===== config.mk =====
export PLATFORM = asap7
export DESIGN_NAME = wb_writer
export DESIGN_NICKNAME = d
export VERILOG_FILES = /design/src/rtl/wb_pkg.sv /design/src/rtl/wb_fifo.sv /design/src/rtl/wb_writer.sv
export SDC_FILE = /design/constraint.sdc
export NUM_CORES = 1
export LEC_CHECK = 0
export BUFFER_PORTS_ARGS = -buffer_cell BUFx2_ASAP7_75t_R
export CELL_PAD_IN_SITES_DETAIL_PLACEMENT = 2
export CELL_PAD_IN_SITES_GLOBAL_PLACEMENT = 2
export CORE_ASPECT_RATIO = 1.75
export CORE_MARGIN = 1
export CORE_UTILIZATION = 38
export CORNER = TC
export CTS_CLUSTER_SIZE = 8
export DETAILED_ROUTE_END_ITERATION = 8
export PLACE_DENSITY = 0.85
export SLEW_MARGIN = 20
export SYNTH_ARGS = -nofsm -noshare
export SYNTH_HDL_FRONTEND = slang
export SYNTH_SLANG_ARGS = --single-unit

===== constraint.sdc =====
# times in ps, capacitances in fF
create_clock -name clk -period 403 [get_ports clk]
set_input_delay 20.15 -clock clk [delete_from_list [all_inputs] [get_ports clk]]
set_output_delay 20.15 -clock clk [all_outputs]
set_load 0.5 [all_outputs]

===== src/rtl/wb_pkg.sv =====
// Shared types and constants for the write-back buffer.
package wb_pkg;

  localparam int DEPTH    = 4;
  localparam int NUM_REGS = 14;
  localparam int DATA_W   = 8;

  typedef logic [3:0] reg_addr_t;

  // Pending-write record at the default data width.
  typedef struct packed {
    reg_addr_t         addr;
    logic [DATA_W-1:0] data;
  } wb_entry_t;

  // Register 0 is hard-wired and addresses at or above NUM_REGS do not exist.
  function automatic logic addr_writable(input reg_addr_t a);
    return (a != '0) && (int'(a) < NUM_REGS);
  endfunction

endpackage


===== src/rtl/wb_fifo.sv =====
// Pending-write FIFO: entry storage, wrapping head/tail pointers and occupancy.
// The whole array is exposed so the parent can do its own forwarding match.
module wb_fifo
  import wb_pkg::*;
#(
  parameter  int n     = 8,
  parameter  int DEPTH = wb_pkg::DEPTH,
  localparam int PTR_W = (DEPTH > 1) ? $clog2(DEPTH) : 1,
  localparam int CNT_W = $clog2(DEPTH + 1)
) (
  input  logic                      clk,
  input  logic                      nreset,
  input  logic                      push_i,
  input  logic                      pop_i,
  input  logic                      flush_i,
  input  reg_addr_t                 push_addr_i,
  input  logic [n-1:0]              push_data_i,
  output logic [PTR_W-1:0]          head_o,
  output logic [CNT_W-1:0]          count_o,
  output reg_addr_t [DEPTH-1:0]     addr_o,
  output logic [DEPTH-1:0][n-1:0]   data_o
);

  logic [PTR_W-1:0]        head_q, head_d;
  logic [PTR_W-1:0]        tail_q, tail_d;
  logic [CNT_W-1:0]        cnt_q, cnt_d;
  reg_addr_t [DEPTH-1:0]   addr_q;
  logic [DEPTH-1:0][n-1:0] data_q;

  // Next pointer/count state; flush wins over any push or pop.
  always_comb begin
    head_d = head_q;
    tail_d = tail_q;
    cnt_d  = cnt_q;
    if (flush_i) begin
      head_d = '0;
      tail_d = '0;
      cnt_d  = '0;
    end else begin
      if (push_i) tail_d = tail_q + PTR_W'(1);
      if (pop_i)  head_d = head_q + PTR_W'(1);
      cnt_d = cnt_q + CNT_W'(push_i) - CNT_W'(pop_i);
    end
  end

  // Control state with asynchronous clear; storage stays unreset.
  always_ff @(posedge clk or negedge nreset) begin
    if (!nreset) begin
      head_q <= '0;
      tail_q <= '0;
      cnt_q  <= '0;
    end else begin
      head_q <= head_d;
      tail_q <= tail_d;
      cnt_q  <= cnt_d;
    end
  end

  // Write the new entry at the tail; contents are only meaningful while occupied.
  always_ff @(posedge clk) begin
    if (push_i && !flush_i) begin
      addr_q[tail_q] <= push_addr_i;
      data_q[tail_q] <= push_data_i;
    end
  end

  assign head_o  = head_q;
  assign count_o = cnt_q;
  assign addr_o  = addr_q;
  assign data_o  = data_q;

endmodule


===== src/rtl/wb_writer.sv =====
// Write-back buffer between execute and the register file, with operand
// forwarding from pending writes and a saturating count of discarded results.
module wb_writer
  import wb_pkg::*;
#(
  parameter  int n     = 8,
  parameter  int DEPTH = wb_pkg::DEPTH,
  localparam int PTR_W = (DEPTH > 1) ? $clog2(DEPTH) : 1,
  localparam int CNT_W = $clog2(DEPTH + 1)
) (
  input  logic         clk,
  input  logic         nreset,
  input  logic         in_valid,
  input  reg_addr_t    in_addr,
  input  logic [n-1:0] in_data,
  output logic         in_ready,
  input  logic         flush,
  input  logic         wr_hold,
  output logic         w,
  output reg_addr_t    wr_addr,
  output logic [n-1:0] Wdata,
  input  reg_addr_t    rd_addr1,
  input  reg_addr_t    rd_addr2,
  output logic         fwd_hit1,
  output logic         fwd_hit2,
  output logic [n-1:0] fwd_data1,
  output logic [n-1:0] fwd_data2,
  output logic [2:0]   count,
  output logic [7:0]   drop_cnt
);

  logic [PTR_W-1:0]        head;
  logic [CNT_W-1:0]        occ;
  reg_addr_t [DEPTH-1:0]   ent_addr;
  logic [DEPTH-1:0][n-1:0] ent_data;
  logic                    xfer, push, drop;
  logic [7:0]              drop_cnt_q, drop_cnt_d;
  logic [PTR_W-1:0]        slot;

  // Ready depends only on occupancy and flush, never on in_valid.
  assign in_ready = (occ < CNT_W'(DEPTH)) && !flush;
  assign xfer     = in_valid && in_ready;
  assign push     = xfer && addr_writable(in_addr);
  assign drop     = xfer && !addr_writable(in_addr);

  // Head entry goes straight to the register file port; a write pops it.
  assign w       = (occ != '0) && !wr_hold && !flush;
  assign wr_addr = ent_addr[head];
  assign Wdata   = ent_data[head];
  assign count   = 3'(occ);

  wb_fifo #(.n(n), .DEPTH(DEPTH)) u_fifo (
    .clk         (clk),
    .nreset      (nreset),
    .push_i      (push),
    .pop_i       (w),
    .flush_i     (flush),
    .push_addr_i (in_addr),
    .push_data_i (in_data),
    .head_o      (head),
    .count_o     (occ),
    .addr_o      (ent_addr),
    .data_o      (ent_data)
  );

  // Scan oldest to newest so the newest match overwrites older ones.
  always_comb begin
    fwd_hit1  = 1'b0;
    fwd_hit2  = 1'b0;
    fwd_data1 = '0;
    fwd_data2 = '0;
    slot      = '0;
    for (int i = 0; i < DEPTH; i++) begin
      slot = head + PTR_W'(i);
      if (!flush && (CNT_W'(i) < occ)) begin
        if ((rd_addr1 != '0) && (ent_addr[slot] == rd_addr1)) begin
          fwd_hit1  = 1'b1;
          fwd_data1 = ent_data[slot];
        end
        if ((rd_addr2 != '0) && (ent_addr[slot] == rd_addr2)) begin
          fwd_hit2  = 1'b1;
          fwd_data2 = ent_data[slot];
        end
      end
    end
  end

  // Saturating increment of the discarded-result counter.
  always_comb begin
    drop_cnt_d = drop_cnt_q;
    if (drop && (drop_cnt_q != 8'hFF)) drop_cnt_d = drop_cnt_q + 8'd1;
  end

  // Discard counter register; flush does not touch it.
  always_ff @(posedge clk or negedge nreset) begin
    if (!nreset) drop_cnt_q <= '0;
    else         drop_cnt_q <= drop_cnt_d;
  end

  assign drop_cnt = drop_cnt_q;

endmodule

==> impl_metrics.toml, run 1 <==
[route]
drtIter0Drc = 135
wl_m3_um = 1390
wl_m2_um = 801
drtAntennaViolNets = 0
drt_pass1_iterations = 4
finalWirelength_um = 2380
route.m4.wl_um = 109
highest_layer = "M5"
drc = 0
vias = 6687
detail_route.wl_per_cell_um = 2.49
vias_per_cell = 7.01

[yosys]
synth_cells = 701
synth.ff_latch_count = 63
syn_area_per_cell_um2 = 0.117
synth-seq-area-share_pct = 23.9
ys_warn_count = 1
synth_cell_types = 39
synth_area_um2 = 82.2
ys_dominant_reg_cell = "DFFHQNx1"
async_reset_ff_share_pct = 23.8

[timing]
rsz0062_at_grt = "yes"
setup_viol_count_final = 18
period_share_pct = 113
slew_violations = 0
period_minus_slack_ps = 455
setup_ws_ps = -51.9
worst_slew_pin_slew_ps = 122
finalClockSkew_ps = 4.32
fmax_mhz = 2200
hold_viol = 0
timing.hold.ws_ps = 1.06
slew_headroom_pct = 61.9

[cts]
clkSinkCount = 63
cts_tree = "built"
h-tree-depth = 3
cts-root-buf = "BUFx4"
clkTransAtPathRegs_ps = 15
clockBufferDepth = 2
clk_latency_ps = 65
numCtsBuffers = 9

[status]
failed_checks = "setup timing"
status = "finished with violations"

[global_route]
grt_pass1_wl_um = 3580
groute.usage.overall_pct = 9.79
grt_max_degree = 49
grt_pass1_vias = 6832
overflow = 0

[final_layout]
multiInputGateArea_um2 = 56.6
n_antenna_cell = 0
final_nets = 833
final_common_cell = "AO21x1"
finalInstanceArea_um2 = 97.8
regArea_um2 = 19.7
drive_gt1_share_pct = 39.7
synthToLayoutAreaGrowth_pct = 19.0
fill_cells = 1444
mostFrequentLayoutCells = "AO21x1, BUFx2, NAND2x1, INVx1, NOR2x1"

[floorplan]
ioPinCount = 68
die-area_um2 = 281
rows = 71
start_util_pct = 38.7
die_w_um = 13.1
die_h_um = 21.5
core_area_um2 = 212

[worst_setup_path]
setup.worst_path.end_class = "primary output"
worstSetupStartpointType = "flip-flop"
worstSetupPathType = "reg -> out"
worst-path-max-fanout = 6
critPathRequiredTime_ps = 383
cp.arrival_ps = 435

[power_and_ir_drop]
powerDensity_nw_per_um2 = 14500
power_leakage_nw = 89.2
peakVddDrop_v = 0.00606

[run]
maxCapViolCount = 0

[hold_path]
min_path_type = "in -> reg"

[placement]
hpwl_um = 1720
place_area_um2 = 88.0
post-place-ws_ps = -0.591
portBuffers = 67
place_congestion = 0.536
[stage by stage]
step	total power, mW	cells	util (%)	TNS (ps)
floorplan	1.02	715	-	0
global placement	1.11	881	41.5	0
detailed placement	1.14	881	41.5	-0.934
CTS	1.38	942	45.3	-841
global route	1.47	954	46.1	-1045
finish	1.42	954	46.1	-857
[metal layers]
metal,GRT usage (%),vias up
M6,0,0
M1,-,2638
M5,2.92,0
M2,18.3,3729
M4,1.56,55
M7,0,-
M3,23.9,265
[sequential cells by signal (all words and copies together), names as in the netlist]
signal / flops
u_fifo.tail_q: 2
u_fifo.count_o: 3
u_fifo.head_o: 2
u_fifo.data_o: 32
u_fifo.addr_o: 16
drop_cnt: 8
[worst paths after layout]
| path | start | endpoint | slack [ps] | cells after the start |
|---|---|---|---|---|
| min in group asynchronous | nreset | drop_cnt[1] | 8 | 4 |
| min reg2reg | u_fifo.data_o[10] | u_fifo.data_o[10] | 58 | 1 |
| max reg2reg | u_fifo.count_o[1] | u_fifo.count_o[2] | 74 | 8 |
| max | u_fifo.head_o[1] | fwd_data2[1] | -52 | 10 |
| max in group asynchronous | nreset | u_fifo.head_o[0] | 370 | 4 |
| min | in_data[3] | u_fifo.data_o[27] | 1 | 3 |
[cell families after synthesis]
family	share of synthesized area, %
AO/OA/AOI/OAI	31.4
AND/OR/NAND/NOR	27.9
buffers and inverters	9.14
flip-flops	23.9
XOR/XNOR	7.13
adder cells (fa/ha/maj)	0.408
other	0.0532
[final cells by class]
cell class	count	share of cell area, %
multi-input combinational	528	57.9
inverter	60	2.74
sequential	63	20.1
tap	142	4.24
clock inverter	6	1.04
tie	15	0.671
timing repair buffer	130	11.3
clock buffer	10	1.98
[power by group]
| part | total [mW] | internal [mW] | leakage [nW] | switching [mW] |
|---|---|---|---|---|
| sequential | 0.344 | 0.277 | 13.1 | 0.0665 |
| combinational | 0.880 | 0.424 | 72.4 | 0.456 |
| clock | 0.194 | 0.108 | 3.63 | 0.0856 |
[cells in the mapped netlist, types with 24 or more instances]
| library cell | number | area [µm²] |
|---|---|---|
| AND2x2 | 41 | 3.59 |
| AO21x1 | 90 | 7.87 |
| AOI21x1 | 32 | 3.73 |
| BUFx2 | 38 | 2.77 |
| DFFHQNx1 | 48 | 14.0 |
| INVx1 | 58 | 2.54 |
| NAND2x1 | 62 | 5.42 |
| NOR2x1 | 54 | 4.72 |
| OA211x2 | 52 | 6.07 |
| OA21x2 | 24 | 2.45 |
| OAI21x1 | 35 | 4.08 |
| OR4x1 | 35 | 3.57 |
| XNOR2x2 | 25 | 4.01 |
[worst max-delay path, stage by stage, from the launching register on]
cell,delay (ps)
DFFASRHQNx1,65
BUFx6f,29
BUFx12f,20
AND2x2,21
AO21x2,34
OR3x1,40
AO32x2,48
OR4x1,41
OA211x2,35
OAI21x1,14
BUFx2,19
[what timing repair did]
item,in CTS,in global routing
endpoints found under the hold margin,62,1
endpoints found under the setup margin,18,19
gates cloned,8,2
resized for setup,32,18
setup buffers,11,10
pin swaps,11,28
hold buffers,26,1
Note: power is estimated with default switching activity, not from simulation.
==> inputs of run 2 (changes only) <==
--- a/config.mk
+++ b/config.mk
@@ -10,11 +10,11 @@
 export CELL_PAD_IN_SITES_GLOBAL_PLACEMENT = 2
 export CORE_ASPECT_RATIO = 1.75
 export CORE_MARGIN = 1
-export CORE_UTILIZATION = 38
+export CORE_UTILIZATION = 35
 export CORNER = TC
 export CTS_CLUSTER_SIZE = 8
 export DETAILED_ROUTE_END_ITERATION = 8
-export PLACE_DENSITY = 0.85
+export PLACE_DENSITY = 0.83
 export SLEW_MARGIN = 20
 export SYNTH_ARGS = -nofsm -noshare
 export SYNTH_HDL_FRONTEND = slang
==> constraint.sdc (replaced) <==
# times in ps, capacitances in fF
create_clock -name clk -period 399 [get_ports clk]
set_input_delay 19.95 -clock clk [delete_from_list [all_inputs] [get_ports clk]]
set_output_delay 19.95 -clock clk [all_outputs]
set_load 0.5 [all_outputs]
==> run 2 against run 1 <==
The flow still finishes with violations (setup timing). Cell count shrank 0.42%. Clock power rose by 18%. Cell area fell by 1.1%. Power shrank 0.64%. Worst hold slack improved by 1.6 ps. Largest cell class unchanged.
==> impl_metrics.toml, run 2 (synthesized netlist as in run 1, its figures left out) <==
[status]
status = "finished with violations"
failed_checks = "setup timing"

[cts]
clkSinkCount = 63
clkTransAtPathRegs_ps = 14
cts_tree = "built"
clk_latency_ps = 66
numCtsBuffers = 9
cts-root-buf = "BUFx4"
clockBufferDepth = 2
h-tree-depth = 3

[timing]
slew_violations = 0
timing.hold.ws_ps = 2.67
slew_headroom_pct = 61.9
period_minus_slack_ps = 456
rsz0062_at_grt = "yes"
period_share_pct = 114
setup_tns_ps = -941
hold_viol = 0
worst_slew_pin_slew_ps = 122
setup_viol_count_final = 18
fmax_mhz = 2190
finalClockSkew_ps = 4.06
setup_ws_ps = -56.8

[route]
vias = 6483
drt_pass1_iterations = 4
drtIter0Drc = 138
vias_per_cell = 6.82
drtAntennaViolNets = 0
finalWirelength_um = 2220
drc = 0
detail_route.wl_per_cell_um = 2.34

[final_layout]
postLayoutCoreUtil_pct = 41.9
largest_reg_flops = 32
mostFrequentLayoutCells = "AO21x1, BUFx2, NAND2x1, INVx1, NOR2x1"
final_nets = 823
synthToLayoutAreaGrowth_pct = 17.6
drive_gt1_share_pct = 39.3
n_antenna_cell = 0
final_common_cell = "AO21x1"

[worst_setup_path]
setup.worst_path.end_class = "primary output"
worst-path-max-fanout = 8
worstSetupStartpointType = "flip-flop"
critPathRequiredTime_ps = 379
cp.arrival_ps = 436
worstSetupPathType = "reg -> out"

[floorplan]
die-area_um2 = 302
core_area_um2 = 231
rows = 74
die_w_um = 13.6
ioPinCount = 68
start_util_pct = 35.6
die_h_um = 22.3

[power_and_ir_drop]
powerDensity_nw_per_um2 = 14600
power_leakage_nw = 89.4
peakVddDrop_v = 0.00311
p_total_mw = 1.41

[placement]
place_congestion = 0.535
portBuffers = 67
hpwl_um = 1710
post-place-ws_ps = 3.77

[hold_path]
min_path_type = "in -> reg"

[global_route]
grt_pass1_wl_um = 3500
grt_max_degree = 49
groute.usage.overall_pct = 9.01
grt_pass1_vias = 6724
overflow = 0

[run]
maxCapViolCount = 0
==> run 2: cell types whose count changed in the layout (fill, tap and decap cells not counted), sizes merged <==
cell / delta
AND5: -2
AO22: -1
BUF: -3
CKINVDC: -2
INV: -1
NOR3: -1
==> run 2: layout make-up <==
cell class / instances / area [µm²]
clock inverters: 3 / 0.335
inverters: 60 / 2.68
well taps: 148 / 4.32
fillers: 1511 / 134
tie cells: 15 / 0.656
flip-flops and latches: 63 / 19.7
multi-input cells: 524 / 55.7
clock buffers: 13 / 2.70
repair buffers: 124 / 10.6
==> run 2: worst max-delay path, cell delays in order (launching register included) <==
cell         delay, ps
DFFASRHQNx1         58
BUFx6f              27
BUFx12f             21
NAND2x2              8
OA211x2             39
AO21x2              34
XOR2x2              30
OR5x1               66
OA211x2             52
OAI21x1             14
BUFx3               18
==> run 2: path summary, 6_finish.rpt <==
kind,slack (ps),to,depth (start not counted),start
worst max-delay path,-57,fwd_data1[6],10,u_fifo.head_o[1]
worst min-delay path,3,u_fifo.addr_o[3],3,in_addr[3]
worst max register to register,74,u_fifo.count_o[2],8,u_fifo.count_o[0]
worst min register to register,56,u_fifo.data_o[15],1,u_fifo.data_o[15]
max in group asynchronous,368,u_fifo.head_o[0],4,nreset
min in group asynchronous,9,drop_cnt[3],4,nreset
==> run 2: timing repair <==
action                     in CTS  in global routing
resized for setup              36                  2
hold endpoints to repair       65                  3
gates cloned                    6                  1
pin swaps                      15                 23
setup endpoints to repair      18                 18
hold buffers                   28                  2
setup buffers                   8                  2
==> run 2: routing by layer <==
layer  global-route usage, %  vias up  wire [µm]
M5                      2.09        0         63
M4                      1.96       37        102
M2                      17.6     3636        791
M3                      21.3      207       1270
M7                         0        -          0
M6                         0        0          0
M1                         -     2603          -
==> run 2: report_power, final <==
part | leakage (nW) | total, mW | switching [mW] | internal (mW)
registers | 13.1 | 0.347 | 0.0663 | 0.280
clock network | 4.48 | 0.228 | 0.0834 | 0.145
logic | 71.8 | 0.833 | 0.432 | 0.402
==> run 2: through the flow <==
| step | instances | area, µm² |
|---|---|---|
| 2_1_floorplan | 715 | 82.8 |
| 6_report | 950 | 96.7 |
| 3_3_place_gp | 887 | 88.4 |
| 5_1_grt | 950 | 96.7 |
| 3_5_place_dp | 887 | 88.4 |
| 4_1_cts | 945 | 96.2 |
==> inputs of run 3 (changes only) <==
--- a/config.mk
+++ b/config.mk
@@ -14,7 +14,7 @@
 export CORNER = TC
 export CTS_CLUSTER_SIZE = 8
 export DETAILED_ROUTE_END_ITERATION = 8
-export PLACE_DENSITY = 0.83
+export PLACE_DENSITY_LB_ADDON = 0.05
 export SLEW_MARGIN = 20
 export SYNTH_ARGS = -nofsm -noshare
 export SYNTH_HDL_FRONTEND = slang
==> constraint.sdc (replaced) <==
# times in ps, capacitances in fF
create_clock -name clk -period 399 [get_ports clk]
set_input_delay 0 -clock clk [delete_from_list [all_inputs] [get_ports clk]]
set_output_delay 0 -clock clk [all_outputs]
set_load 0.5 [all_outputs]
==> run 3 against run 2 <==
The run still ends with setup timing unresolved. Clock skew down 0.65 ps. Largest cell class unchanged. Setup slack improved by 20 ps. Sequential cell count did not move.
==> impl_metrics.toml, run 3 (synthesized netlist as in run 1, its figures left out) <==
[cts]
clkSinkCount = 63
numCtsBuffers = 9
cts_tree = "built"
clkTransAtPathRegs_ps = 13
h-tree-depth = 3
clk_latency_ps = 65
clockBufferDepth = 2
cts-root-buf = "BUFx4"

[floorplan]
ioPinCount = 68
die-area_um2 = 302
die_w_um = 13.6
start_util_pct = 35.6
die_h_um = 22.3
rows = 74
core_area_um2 = 231

[final_layout]
mostFrequentLayoutCells = "BUFx2, AO21x1, NAND2x1, INVx1, NOR2x1"
synthToLayoutAreaGrowth_pct = 22.8
final_nets = 868
n_antenna_cell = 0
largest_reg_flops = 32
postLayoutCoreUtil_pct = 43.7
stdcell_count = 995
fill_cells = 1555
drive_gt1_share_pct = 42.3
finalInstanceArea_um2 = 101
final_common_cell = "BUFx2"

[placement]
hpwl_um = 1710
place_area_um2 = 88.1
place_congestion = 0.535
dp.cells = 884
portBuffers = 67
post-place-ws_ps = 19.0

[run]
maxCapViolCount = 0

[route]
drtIter0Drc = 134
wl_m3_um = 1310
highest_layer = "M5"
vias = 6744
finalWirelength_um = 2410
drt_pass1_iterations = 3
drtAntennaViolNets = 0
vias_per_cell = 6.78
drc = 0
detail_route.wl_per_cell_um = 2.42
route.m4.wl_um = 93
wl_m2_um = 918

[worst_setup_path]
cp.depth = 10
timing.rr.start = "u_fifo.count_o[2]"
cp.arrival_ps = 436
worst-path-max-fanout = 6
cp_common_cell = "OA211x2"
timing.rr.end = "u_fifo.data_o[27]"
rr_worst_depth = 6
critPathRequiredTime_ps = 399
cp_slowest_cell = "DFFASRHQNx1"
worstSetupStartpointType = "flip-flop"
crit_chain = "BUFx10 > BUFx6f > NAND2x1 > OA211x2 > OR3x1 > AO32x2 > OR4x1 > OA211x2 > OAI21x1 > BUFx3"
cp-endpoint = "fwd_data2[5]"
worstSetupPathType = "reg -> out"
critPathBufInv = 3
slowest_delay_ps = 62
setup.worst_path.end_class = "primary output"
crit_family = "compound AO/OA/AOI/OAI gates"
cp-startpoint = "u_fifo.head_o[1]"
r2r_setup_slack_ps = 58

[timing]
timing.hold.ws_ps = 2.61
rsz0062_at_grt = "yes"
fmax_mhz = 2290
setup_ws_ps = -36.9
slew_violations = 0
setup_viol_count_final = 18
worst_slew_pin_slew_ps = 120
period_minus_slack_ps = 436
period_share_pct = 109
slew_headroom_pct = 62.4
finalClockSkew_ps = 3.42
hold_viol = 0

[hold_path]
min_path_type = "in -> reg"
hold_depth = 4

[global_route]
grt_pass1_vias = 6602
groute.usage.overall_pct = 9.20
grt_pass1_wl_um = 3530
overflow = 0
grt_max_degree = 49

[status]
failed_checks = "setup timing"
status = "finished with violations"

[power_and_ir_drop]
peakVddDrop_v = 0.00351
powerDensity_nw_per_um2 = 14600
power_leakage_nw = 94.5
[run 3: per-stage QoR]
| step | power [mW] | TNS (ps) |
|---|---|---|
| floorplan | 1.03 | 0 |
| global placement | 1.13 | 0 |
| detailed placement | 1.15 | 0 |
| CTS | 1.42 | -558 |
| global route | 1.53 | -787 |
| finish | 1.48 | -558 |
[run 3: worst reg2reg max path: cells and delay by family (launching register included)]
| family | cells | stage delay (ps) |
|---|---|---|
| simple gates | 4 | 211 |
| flops | 1 | 81 |
| compound gates | 1 | 25 |
| buf+inv | 1 | 19 |
[run 3: area by class of cell]
cell class	count	area, µm²	area share [%]
Clock buffer	12	2.81	2.79
Tie cell	15	0.656	0.650
Timing Repair inverter	1	0.0583	0.0578
Clock inverter	4	0.350	0.347
Inverter	60	2.70	2.67
Sequential cell	63	19.7	19.5
Multi-Input combinational cell	528	56.5	56.0
Tap cell	148	4.32	4.28
Timing Repair Buffer	164	13.8	13.7
[run 3: worst min path at each step]
stage / startpoint / to / slack (ps)
after global placement: nreset / drop_cnt[4] / 10
after floorplan: nreset / drop_cnt[0] / -21
after detailed placement: nreset / drop_cnt[4] / 10
after global routing: in_addr[1] / u_fifo.addr_o[13] / 0.7
after CTS: in_addr[1] / u_fifo.addr_o[13] / 0.8
final: in_addr[1] / u_fifo.addr_o[13] / 3
[run 3: what timing repair did]
| item | CTS | global route |
|---|---|---|
| hold buffers | 57 | 0 |
| gates cloned | 4 | 7 |
| endpoints found under the setup margin | 18 | 18 |
| resized for setup | 23 | 28 |
| pin swaps | 3 | 38 |
| setup buffers | 4 | 23 |
| endpoints found under the hold margin | 70 | 0 |
[run 3: power breakdown]
group / internal (mW) / total, mW / switching (mW)
Clock: 0.155 / 0.237 / 0.0820
Sequential: 0.281 / 0.350 / 0.0691
Combinational: 0.436 / 0.890 / 0.454
[run 3: metal layers]
metal	vias to the layer above	global-route usage [%]
M1	2712	-
M2	3800	19.1
M3	184	20.5
M4	48	1.82
M5	0	2.81
M6	0	0
M7	-	0
